$ cat src/rtl/seq_det_arb_pkg.sv
// seq_det_arb_pkg: shared state encoding and default sizing for the detector arbiter
package seq_det_arb_pkg;
  typedef enum logic [1:0] {IDLE = 2'd0, CLEAR = 2'd1, STREAM = 2'd2, REPORT = 2'd3} state_t;
  localparam int NREQ_D = 4;
  localparam int FRAME_LEN_D = 16;
  localparam int CNT_W_D = 8;
endpackage

$ cat src/rtl/seq_det_arbiter_if.sv
// seq_det_arbiter_if: requester channels, shared-detector hookup and frame report bundle
interface seq_det_arbiter_if import seq_det_arb_pkg::*; #(
  parameter int NREQ = NREQ_D,
  parameter int CNT_W = CNT_W_D
);
  localparam int IW = $clog2(NREQ);
  logic [NREQ-1:0] req, bit_in, gnt;
  logic det_rst, det_seq, det_out, frame_done, hit;
  logic [IW-1:0] done_id;
  logic [CNT_W-1:0] hit_cnt;
  modport master (
    input req, bit_in, det_out,
    output gnt, det_rst, det_seq, frame_done, done_id, hit, hit_cnt
  );
  modport slave (
    output req, bit_in, det_out,
    input gnt, det_rst, det_seq, frame_done, done_id, hit, hit_cnt
  );
endinterface

$ cat src/rtl/seq_det_arbiter_rr_pick.sv
// rr_pick: first set request at or after ptr, wrapping around
module rr_pick #(
  parameter int NREQ = 4,
  parameter int IW = $clog2(NREQ)
) (
  input  logic [NREQ-1:0] req,
  input  logic [IW-1:0]   ptr,
  output logic            valid,
  output logic [IW-1:0]   idx
);
  assign valid = |req;
  always_comb begin
    idx = '0;
    for (int k = NREQ - 1; k >= 0; k--)
      if (req[(int'(ptr) + k) % NREQ]) idx = IW'((int'(ptr) + k) % NREQ);
  end
endmodule

$ cat src/rtl/seq_det_arbiter.sv
// seq_det_arbiter: round-robin sharing of one serial sequence detector across NREQ framed streams.
// Define SEQ_DET_ARB_HITCNT_EN to build the saturating per-frame hit counter (hit_cnt is 0 otherwise).
module seq_det_arbiter import seq_det_arb_pkg::*; #(
  parameter int NREQ = NREQ_D,
  parameter int FRAME_LEN = FRAME_LEN_D,
  parameter int CNT_W = CNT_W_D
) (
  input logic clk,
  input logic rst,
  seq_det_arbiter_if.master bus
);
  localparam int IW = $clog2(NREQ);
  localparam int BW = FRAME_LEN > 1 ? $clog2(FRAME_LEN) : 1;
  state_t state, nxt;
  logic [IW-1:0] ptr, id, pick;
  logic pick_v, last, hit_acc;
  logic [BW-1:0] bcnt;
  rr_pick #(.NREQ(NREQ)) u_pick (.req(bus.req), .ptr(ptr), .valid(pick_v), .idx(pick));
  assign last = state == STREAM && bcnt == BW'(FRAME_LEN - 1);
  always_comb begin
    nxt = state;
    nxt = state == IDLE ? (pick_v ? CLEAR : IDLE) :
          state == CLEAR ? STREAM :
          state == STREAM ? (last ? REPORT : STREAM) : IDLE;
  end
  assign bus.gnt = state == STREAM ? NREQ'(1) << id : '0;
  assign bus.det_rst = state == CLEAR;
  assign bus.frame_done = state == REPORT;
  assign bus.det_seq = state == STREAM && bus.bit_in[id];
  // report registers load on the final bit edge so they are valid alongside frame_done
  always_ff @(posedge clk or negedge rst)
    if (!rst) begin
      state <= IDLE;
      ptr <= '0;
      id <= '0;
      bcnt <= '0;
      hit_acc <= 1'b0;
      bus.done_id <= '0;
      bus.hit <= 1'b0;
    end else begin
      state <= nxt;
      if (state == IDLE && pick_v) id <= pick;
      if (state == CLEAR) begin
        bcnt <= '0;
        hit_acc <= 1'b0;
      end
      if (state == STREAM) begin
        bcnt <= bcnt + 1'b1;
        hit_acc <= hit_acc | bus.det_out;
      end
      if (last) begin
        bus.done_id <= id;
        bus.hit <= hit_acc | bus.det_out;
        ptr <= id == IW'(NREQ - 1) ? '0 : id + 1'b1;
      end
    end
`ifdef SEQ_DET_ARB_HITCNT_EN
  logic [CNT_W-1:0] cnt_acc, cnt_n;
  assign cnt_n = &cnt_acc ? cnt_acc : cnt_acc + CNT_W'(bus.det_out);
  always_ff @(posedge clk or negedge rst)
    if (!rst) begin
      cnt_acc <= '0;
      bus.hit_cnt <= '0;
    end else begin
      if (state == CLEAR) cnt_acc <= '0;
      if (state == STREAM) cnt_acc <= cnt_n;
      if (last) bus.hit_cnt <= cnt_n;
    end
`else
  assign bus.hit_cnt = '0;
`endif
endmodule

$ cat src/flat_wrapper.sv
// flat-port wrapper written by rule: the top's interface ports become plain ports
module seq_det_arbiter_flat import seq_det_arb_pkg::*;
#(
  parameter int NREQ = NREQ_D,
  parameter int FRAME_LEN = FRAME_LEN_D,
  parameter int CNT_W = CNT_W_D
)
  (clk, rst, bus_req, bus_bit_in, bus_det_out, bus_gnt, bus_det_rst, bus_det_seq, bus_frame_done, bus_done_id, bus_hit, bus_hit_cnt);
  seq_det_arbiter_if #(.NREQ(NREQ), .CNT_W(CNT_W)) bus_i ();
  input logic clk;
  input logic rst;
  input wire logic [$bits(bus_i.req)-1:0] bus_req;
  input wire logic [$bits(bus_i.bit_in)-1:0] bus_bit_in;
  input wire logic [$bits(bus_i.det_out)-1:0] bus_det_out;
  output wire logic [$bits(bus_i.gnt)-1:0] bus_gnt;
  output wire logic [$bits(bus_i.det_rst)-1:0] bus_det_rst;
  output wire logic [$bits(bus_i.det_seq)-1:0] bus_det_seq;
  output wire logic [$bits(bus_i.frame_done)-1:0] bus_frame_done;
  output wire logic [$bits(bus_i.done_id)-1:0] bus_done_id;
  output wire logic [$bits(bus_i.hit)-1:0] bus_hit;
  output wire logic [$bits(bus_i.hit_cnt)-1:0] bus_hit_cnt;
  assign bus_i.req = bus_req;
  assign bus_i.bit_in = bus_bit_in;
  assign bus_i.det_out = bus_det_out;
  assign bus_gnt = bus_i.gnt;
  assign bus_det_rst = bus_i.det_rst;
  assign bus_det_seq = bus_i.det_seq;
  assign bus_frame_done = bus_i.frame_done;
  assign bus_done_id = bus_i.done_id;
  assign bus_hit = bus_i.hit;
  assign bus_hit_cnt = bus_i.hit_cnt;
  seq_det_arbiter #(.NREQ(NREQ), .FRAME_LEN(FRAME_LEN), .CNT_W(CNT_W)) u_core (.clk(clk), .rst(rst), .bus(bus_i));
endmodule
$ cat config.mk
export PLATFORM = asap7
export DESIGN_NAME = seq_det_arbiter_flat
export DESIGN_NICKNAME = d
export VERILOG_FILES = /design/src/rtl/seq_det_arb_pkg.sv /design/src/rtl/seq_det_arbiter_if.sv /design/src/rtl/seq_det_arbiter_rr_pick.sv /design/src/rtl/seq_det_arbiter.sv /design/src/flat_wrapper.sv
export SDC_FILE = /design/constraint.sdc
export NUM_CORES = 1
export LEC_CHECK = 0
export BUFFER_PORTS_ARGS = -buffer_cell BUFx2_ASAP7_75t_R
export CORE_AREA = 1 1 6 6.2
export CORNER = TC
export CTS_BUF_LIST = BUFx8_ASAP7_75t_R
export DETAILED_ROUTE_END_ITERATION = 6
export DIE_AREA = 0 0 7 7.2
export PLACE_DENSITY = 0.95
export SYNTH_ARGS = -nofsm -noshare
export SYNTH_HDL_FRONTEND = slang
export SYNTH_SLANG_ARGS = --single-unit
$ cat constraint.sdc
# times in ps, capacitances in fF
create_clock -name clk -period 330 [get_ports clk]
set_input_delay 33 -clock clk [delete_from_list [all_inputs] [get_ports clk]]
set_output_delay 33 -clock clk [all_outputs]
set_load 0.5 [all_outputs]
==> impl_metrics.tcl, run 1 <==
set metrics [dict create \
    status "finished clean" \
    synth_top_cell_area_share_pct 38.0 \
    vias_per_cell 5.82 \
    clk-insertion-delay-late_ps 43 \
    yosysTopAreaCell "DFFASRHQNx1" \
    coreArea_um2 24.1 \
    initial_utilization_pct 57.8 \
    cts_tree "done" \
    fin_nets 157 \
    async_reset_ff_share_pct 100 \
    synth_top_flop_cell "DFFASRHQNx1" \
    finalHoldViolCount 0 \
    portBuffers 20 \
    fin_tns_setup_ps 0 \
    rows 18 \
    yosysWarnings 1 \
    worstSetupEndpointType "output pin" \
    worstMarginPinSlew_ps 97.4 \
    die-area_um2 50.4 \
    vias 1048 \
    fmax_mhz 3450 \
    final_util_pct 70.3 \
    ys_top_cells_by_area "DFFASRHQNx1 (38%), AO21x1 (5.6%), NAND2x1 (5.6%), BUFx2 (5.2%), OA21x2 (5.1%)" \
    drcViolationCount 0 \
    yosysSeqAreaShare_pct 38.0 \
    crit_required_ps 297 \
    die_h_um 7.20 \
    hold_class "in2async" \
    clk_pin_slew_ps 12 \
    fin_crit_sh_pct 87.8 \
    yosysMostFrequentCell "INVx1" \
    htreeDepth 1 \
    drtAntennaViolNets 0 \
    cts_resized 0 \
    start_kind "flip-flop" \
    grt_pass1_vias 1042 \
    setup_violations 0 \
    multiInputGateArea_um2 6.69 \
    crit_type "reg2out" \
    slew_headroom_pct 69.6 \
    wl_per_cell_um 1.51 \
    drtPass1Iterations 2 \
    grtUsageTotal_pct 6.98 \
    grt_pass1_wl_um 447 \
    hpwl_um 216 \
    dieWidth_um 7 \
    io_pins 29 \
    wl_um 272 \
    synth.cell_area_um2 14.0 \
    syn2layout_area_growth_pct 21.6 \
    leakage_nw 12.0 \
    peakVddDrop_mv 6.89 \
    slew_violations 0 \
    netlist_instances 112 \
    gp_congestion 0.472 \
    cts.sinks 14 \
    nFillCells 148 \
    crit_fanout 7 \
    grt_overflow 0 \
    rsz0062_at_grt "no" \
    finalClockSkew_ps 1.22 \
    min_period_ps 290 \
    cellPowerDensity_mw_per_mm2 15700 \
    dp_cells 176 \
    ctsRootBufferMaster "BUFx8" \
    crit_arrival_ps 257 \
    drive_gt1_share_pct 31.9 \
    post_dp_cell_area_um2 16.4 \
    dr.first_iter.drc_count 16 \
    area.sequential_um2 5.31 \
    synth_common_cells "INVx1 (15), DFFASRHQNx1 (14), BUFx2 (10)" \
    layout.cells.non_filler 180 \
    cts-buffers-inserted 3 \
    antenna_cells 0 \
    total_power_uw 266 \
    postLayoutCellArea_um2 17.0 \
    timing.max_cap.violations 0 \
    synth_seq_cells 14 \
    synth.avg_cell_area_um2 0.125 \
    yosysUniqueCellTypes 27 \
    ctsLongestPathBuffers 2 \
    grt_max_degree 15 \
]
==> final timing paths <==
path	start	end	slack [ps]	cells past startpoint
min	rst	u_core.bus.done_id[1]	11	2
min reg2reg	u_core.hit_acc	u_core.hit_acc	64	1
min in group clk	bus_req[2]	u_core.id[0]	28	3
max	u_core.id[1]	bus_det_seq	40	5
max in group asynchronous	rst	u_core.state[1]	304	2
max reg2reg	u_core.bcnt[0]	u_core.bus.done_id[0]	59	4
==> critical path, stage by stage, from the launching register on <==
cell and delay [ps]:
DFFASRHQNx1 78, INVx1 30, AO21x1 29, OR2x2 23
OA211x2 34, BUFx2 19
==> per-stage QoR <==
stage / setup slack [ps] / hold WS, ps
final: 40.2 / 10.8
after global routing: 35.4 / 13.0
after CTS: 41.7 / 11.8
after detailed placement: 64.1 / 41.5
after global placement: 73.1 / 40.7
after floorplan: 91.4 / 11.8
==> power by group <==
| group | leakage, nW | switching (mW) | internal [mW] |
|---|---|---|---|
| combinational | 8.84 | 0.0590 | 0.0652 |
| sequential | 2.43 | 0.0262 | 0.0690 |
| clock | 0.716 | 0.0158 | 0.0308 |
| total | 12.0 | 0.101 | 0.165 |
==> metal layers <==
metal | wire length (um) | vias up | global-route usage (%)
M1 | - | 405 | -
M2 | 91 | 545 | 13.0
M3 | 146 | 81 | 15.7
M4 | 22 | 17 | 1.72
M5 | 12 | 0 | 3.53
M6 | 0 | 0 | 0
M7 | 0 | - | 0
==> logic make-up after synthesis <==
family | Yosys count | synth area share [%]
AND/OR/NAND/NOR | 35 | 23.0
buffers and inverters | 30 | 13.4
AO/OA/AOI/OAI | 29 | 22.7
flip-flops | 14 | 38.0
XOR/XNOR | 2 | 2.30
other | 2 | 0.627
==> cells in the final DEF, fill, tap and decap left out, drive strengths merged, types with 2 or more instances in the layout <==
master | netlist | layout
OAI21 | 3 | 3
AND3 | 4 | 4
DFFASRHQN | 14 | 14
AO21 | 9 | 9
AOI21 | 3 | 3
TIELO | 1 | 8
NAND2 | 9 | 9
INV | 16 | 16
OA21 | 7 | 7
OR3 | 6 | 6
XOR2 | 2 | 2
TIEHI | 1 | 14
OR4 | 4 | 4
AO32 | 2 | 2
NOR2 | 3 | 3
BUF | 14 | 26
AND2 | 4 | 4
OR2 | 3 | 3
OA211 | 2 | 2
==> area by class of cell <==
| class | instances | area share [%] |
|---|---|---|
| Multi-Input combinational cell | 66 | 39.4 |
| Sequential cell | 14 | 31.3 |
| Timing Repair Buffer | 23 | 10.1 |
| Tap cell | 36 | 6.19 |
| Tie cell | 22 | 5.67 |
| Inverter | 16 | 4.30 |
| Clock buffer | 3 | 3.09 |
==> registers in the layout, indices dropped and copies added, names as in the netlist <==
name / count
u_core.bus.done_id: 2
u_core.bus.hit: 1
u_core.hit_acc: 1
u_core.bcnt: 4
u_core.ptr: 2
u_core.state: 2
u_core.id: 2
==> timing repair <==
action	CTS	global route
hold buffers	1	0
hold endpoints to repair	14	0
setup buffers	0	0
(Power assumes the default switching activity.)
==> inputs of run 2 (changes only) <==
--- a/config.mk
+++ b/config.mk
@@ -11,7 +11,7 @@
 export CTS_BUF_LIST = BUFx8_ASAP7_75t_R
 export DETAILED_ROUTE_END_ITERATION = 6
 export DIE_AREA = 0 0 7 7.2
-export PLACE_DENSITY = 0.95
+export PLACE_DENSITY_LB_ADDON = 0.12
 export SYNTH_ARGS = -nofsm -noshare
 export SYNTH_HDL_FRONTEND = slang
 export SYNTH_SLANG_ARGS = --single-unit
==> run 2 against run 1 <==
  * Register-to-register slack gained 6 ps
  * Via count shrank 0.95%
  * Maximum frequency shrank 1.2%
  * Critical endpoint unchanged
  * Largest cell class unchanged
==> impl_metrics.tcl, run 2 (synthesis gave the netlist of run 1 again) <==
set metrics [dict create \
    post_dp_cell_area_um2 16.4 \
    slew_violations 0 \
    start_kind "flip-flop" \
    drtPass1Iterations 4 \
    final_util_pct 70.3 \
    wl_um 260 \
    drive_gt1_share_pct 31.9 \
    fin_nets 157 \
    clk_pin_slew_ps 12 \
    timing.max_cap.violations 0 \
    slew_headroom_pct 70.4 \
    grt_max_degree 15 \
    fmax_mhz 3410 \
    cts_resized 0 \
    worstMarginPinSlew_ps 94.6 \
    clk-insertion-delay-late_ps 43 \
    wl_per_cell_um 1.44 \
    ctsHoldBuffers 1 \
    die-area_um2 50.4 \
    total_power_uw 266 \
    leakage_nw 12.0 \
    postLayoutCellArea_um2 17.0 \
    top_register "u_core.bcnt" \
    vias 1038 \
    layout_common_cells "BUFx2 (21), INVx1 (15), DFFASRHQNx1 (14), TIEHIx1 (14)" \
    grt_pass1_wl_um 430 \
    fin_crit_sh_pct 88.9 \
    fin_tns_setup_ps 0 \
    hpwl_um 205 \
    peakVddDrop_mv 6.64 \
    largest_reg_flops 4 \
    cts_tree "done" \
    ctsRootBufferMaster "BUFx8" \
    dieWidth_um 7 \
    rsz0062_at_grt "no" \
    layout.cells.non_filler 180 \
    cp_slowest_stage_delay_ps 81 \
    final_common_cell "BUFx2" \
    cts.sinks 14 \
    drcViolationCount 0 \
    antenna_cells 0 \
    cts_setup_buffers 0 \
    crit_fanout 7 \
    dp_cells 176 \
    initial_utilization_pct 57.8 \
    htreeDepth 1 \
    drtAntennaViolNets 0 \
    grtUsageTotal_pct 6.84 \
    coreArea_um2 24.1 \
    finalClockSkew_ps 1.28 \
    grt_pass1_vias 1004 \
    crit_required_ps 297 \
    hold_class "in2async" \
    syn2layout_area_growth_pct 21.6 \
    dr.first_iter.drc_count 12 \
    setup_violations 0 \
    portBuffers 20 \
    cp_slowest_cell "DFFASRHQNx1" \
    finalHoldViolCount 0 \
    io_pins 29 \
    worstSetupEndpointType "output pin" \
    gp_congestion 0.522 \
    rows 18 \
    crit_type "reg2out" \
    path_cells "INVx1 > AND2x2 > OA211x2 > BUFx2" \
    die_h_um 7.20 \
    cellPowerDensity_mw_per_mm2 15700 \
    ctsLongestPathBuffers 2 \
    vias_per_cell 5.77 \
    crit_arrival_ps 260 \
    status "finished clean" \
    grt_overflow 0 \
    cts-buffers-inserted 3 \
    min_period_ps 293 \
]
## run 2: cell counts in the layout (fill, tap and decap cells not counted)
Identical to the previous run, type by type.
## run 2: final cells by class
class	instances	area, um^2
Fill cell	140	7.17
Multi-Input combinational cell	66	6.69
Sequential cell	14	5.31
Timing Repair Buffer	23	1.71
Tap cell	36	1.05
Tie cell	22	0.962
Inverter	16	0.729
Clock buffer	3	0.525
## run 2: layer usage
layer	routed length, um	track usage, %
M2	88	12.9
M3	135	14.1
M4	23	3.03
M5	13	3.62
M6	0	0
M7	0	0
## run 2: per-stage QoR
| stage | hold slack, ps | worst slack (ps) |
|---|---|---|
| final | 8.88 | 36.7 |
| after CTS | 10.0 | 36.5 |
| after global placement | 40.4 | 72.6 |
| after floorplan | 11.8 | 91.4 |
| after global routing | 10.7 | 28.6 |
| after detailed placement | 40.2 | 65.4 |
## run 2: worst max-delay path: cells and delay by family, from the launching register on
| family | cells | cell delay, ps |
|---|---|---|
| flops | 1 | 81 |
| buf+inv | 2 | 58 |
| compound gates | 1 | 39 |
| simple gates | 1 | 38 |
## run 2: worst paths after layout
path | endpoint | from | cells after the start | slack, ps
min | u_core.hit_acc | rst | 2 | 9
min reg2reg | u_core.hit_acc | u_core.hit_acc | 1 | 65
max | bus_det_seq | u_core.state[1] | 4 | 37
max reg2reg | u_core.bus.hit | u_core.bcnt[0] | 4 | 65
min in group clk | u_core.id[0] | bus_req[2] | 3 | 29
max in group asynchronous | u_core.id[1] | rst | 2 | 305
## run 2: power by group
group          switching [mW]  leakage [nW]  internal [mW]  total (mW)
clock network          0.0163         0.716         0.0308      0.0471
logic                  0.0570          8.84         0.0652       0.122
registers              0.0274          2.43         0.0690      0.0964
==> inputs of run 3 (changes only) <==
--- a/config.mk
+++ b/config.mk
@@ -6,11 +6,10 @@
 export NUM_CORES = 1
 export LEC_CHECK = 0
 export BUFFER_PORTS_ARGS = -buffer_cell BUFx2_ASAP7_75t_R
-export CORE_AREA = 1 1 6 6.2
+export CORE_AREA = 1 1 6.3 6.5
 export CORNER = TC
-export CTS_BUF_LIST = BUFx8_ASAP7_75t_R
 export DETAILED_ROUTE_END_ITERATION = 6
-export DIE_AREA = 0 0 7 7.2
+export DIE_AREA = 0 0 7.3 7.5
 export PLACE_DENSITY_LB_ADDON = 0.12
 export SYNTH_ARGS = -nofsm -noshare
 export SYNTH_HDL_FRONTEND = slang
==> constraint.sdc (replaced) <==
# times in ps, capacitances in fF
create_clock -name clk -period 270 [get_ports clk]
set_input_delay 27 -clock clk [delete_from_list [all_inputs] [get_ports clk]]
set_output_delay 27 -clock clk [all_outputs]
set_load 0.5 [all_outputs]
==> run 3 against run 2 <==
  * Worst hold slack lost 1.5 ps
  * Cell count grew 7.2%
  * Flip-flop and latch count is the same
  * Setup slack lost 34 ps
  * Critical endpoint unchanged
==> impl_metrics.tcl, run 3 (synthesis gave the netlist of run 1 again) <==
set metrics [dict create \
    cp_slowest_stage_delay_ps 71 \
    p_switching_uw 127 \
    min_period_ps 268 \
    drtPass1Iterations 2 \
    vias_per_cell 5.49 \
    wl_um 259 \
    finalHoldViolCount 0 \
    route.m3.wl_um 132 \
    r2r_start "u_core.bcnt[2]" \
    fmax_mhz 3740 \
    r2r_cells 4 \
    cts.sinks 14 \
    syn2layout_area_growth_pct 26.4 \
    antenna_cells 0 \
    rsz0062_at_grt "yes" \
    dieWidth_um 7.30 \
    p_comb_share_pct 54.5 \
    reg2reg_to "u_core.bus.done_id[1]" \
    htreeDepth 1 \
    crit_start "u_core.id[1]" \
    crit_type "reg2out" \
    peakVddDrop_mv 8.35 \
    drcViolationCount 0 \
    initial_utilization_pct 49.3 \
    grt_pass1_wl_um 424 \
    finalClockSkew_ps 4.35 \
    path_cells "INVx1 > AO21x1 > OR2x2 > OA211x2 > BUFx3" \
    ctsRootBufferMaster "BUFx2" \
    crit_fanout 5 \
    gp_congestion 0.517 \
    drive_gt1_share_pct 35.9 \
    clockPowerShare_pct 13.4 \
    worstSetupEndpointType "output pin" \
    grt_overflow 0 \
    die-area_um2 54.8 \
    grtUsageTotal_pct 6.18 \
    portBuffers 20 \
    cp_slowest_cell "DFFASRHQNx1" \
    fin_nets 165 \
    critPathTopFamily "flip-flops" \
    p_seq_share_pct 32.2 \
    hpwl_um 203 \
    dr_wl_m4_um 18 \
    rows 20 \
    grt_max_degree 12 \
    layout_common_cells "BUFx2 (25), INVx1 (15), DFFASRHQNx1 (14), TIEHIx1 (14)" \
    crit_cells 5 \
    cellPowerDensity_mw_per_mm2 18600 \
    status "finished clean" \
    leakage_nw 12.6 \
    hold_class "in2async" \
    clk_pin_slew_ps 24 \
    dr.first_iter.drc_count 15 \
    cts-buffers-inserted 3 \
    fin_tns_setup_ps 0 \
    post_dp_cell_area_um2 16.8 \
    crit_required_ps 243 \
    slew_violations 0 \
    grt_pass1_vias 991 \
    final_util_pct 62.4 \
    crit_buf_inv 2 \
    start_kind "flip-flop" \
    intPower_uw 201 \
    endpoint "bus_det_seq" \
    fin_crit_sh_pct 99.1 \
    clk-insertion-delay-late_ps 43 \
    postLayoutCellArea_um2 17.6 \
    cts_tree "done" \
    m2Wirelength_um 87 \
    swShare_pct 38.7 \
    slew_headroom_pct 70.2 \
    coreArea_um2 28.3 \
    nFillCells 175 \
    largest_reg_flops 4 \
    die_h_um 7.50 \
    timing.max_cap.violations 0 \
    regToRegSetupSlack_ps 20 \
    drtAntennaViolNets 0 \
    top_layer "M5" \
    setup_violations 0 \
    wl_per_cell_um 1.34 \
    vias 1059 \
    holdWs_ps 7.41 \
    crit_arrival_ps 241 \
    ctsLongestPathBuffers 2 \
    final_common_cell "BUFx2" \
    top_register "u_core.bcnt" \
    worstMarginPinSlew_ps 95.4 \
    io_pins 29 \
]
==> run 3: cell count changes in the layout (fill, tap and decap cells not counted) <==
cell   delta
BUFx2     +4
BUFx3     +7
BUFx8     -2
==> run 3: worst min-delay path by stage <==
stage                     startpoint                    end  slack [ps]
final                            rst          u_core.ptr[1]           7
after global routing             rst          u_core.ptr[1]           6
after CTS                        rst          u_core.ptr[1]           6
after detailed placement         rst  u_core.bus.done_id[0]          35
after global placement           rst  u_core.bus.done_id[0]          35
after floorplan                  rst         u_core.bcnt[0]           6
==> run 3: layer usage <==
layer / track usage, % / up-vias
M3: 12.4 / 52
M2: 12.2 / 564
M5: 4.19 / 0
M7: 0 / -
M4: 1.50 / 21
M1: - / 422
M6: 0 / 0
==> run 3: power by group through the flow <==
stage	clock [mW]	combinational, mW	sequential (mW)
final	0.0439	0.179	0.106
after global placement	0	0.158	0.114
after floorplan	0	0.135	0.103
after CTS	0.0442	0.179	0.106
after global routing	0.0467	0.187	0.108
after detailed placement	0	0.160	0.114
==> run 3: final cells by class <==
type | count | area, um^2 | share of cell area, %
clock buffers | 4 | 0.394 | 2.23
tie cells | 22 | 0.962 | 5.45
flip-flops and latches | 14 | 5.31 | 30.1
multi-input cells | 66 | 6.69 | 37.9
well taps | 40 | 1.17 | 6.61
inverters | 16 | 0.729 | 4.13
repair buffers | 31 | 2.39 | 13.6
==> run 3: worst reg2reg max path, delay by kind of cell (launching register included) <==
family,cells,stage delay [ps]
simple gates,3,140
flops,1,71
compound gates,1,24
==> run 3: per-stage QoR <==
stage / std cells / setup slack, ps / power, mW
finish: 193 / 2.34 / 0.328
global placement: 183 / 25.8 / 0.271
floorplan: 132 / 31.4 / 0.238
CTS: 193 / 1.02 / 0.329
detailed placement: 183 / 23.2 / 0.274
global route: 193 / -7.93 / 0.342
==> run 3: what timing repair did <==
item,in CTS,in global routing
setup buffers,3,0
hold buffers,3,0
setup endpoints to repair,4,1
pin swaps,1,0
hold endpoints to repair,14,0
gates resized for setup,1,0
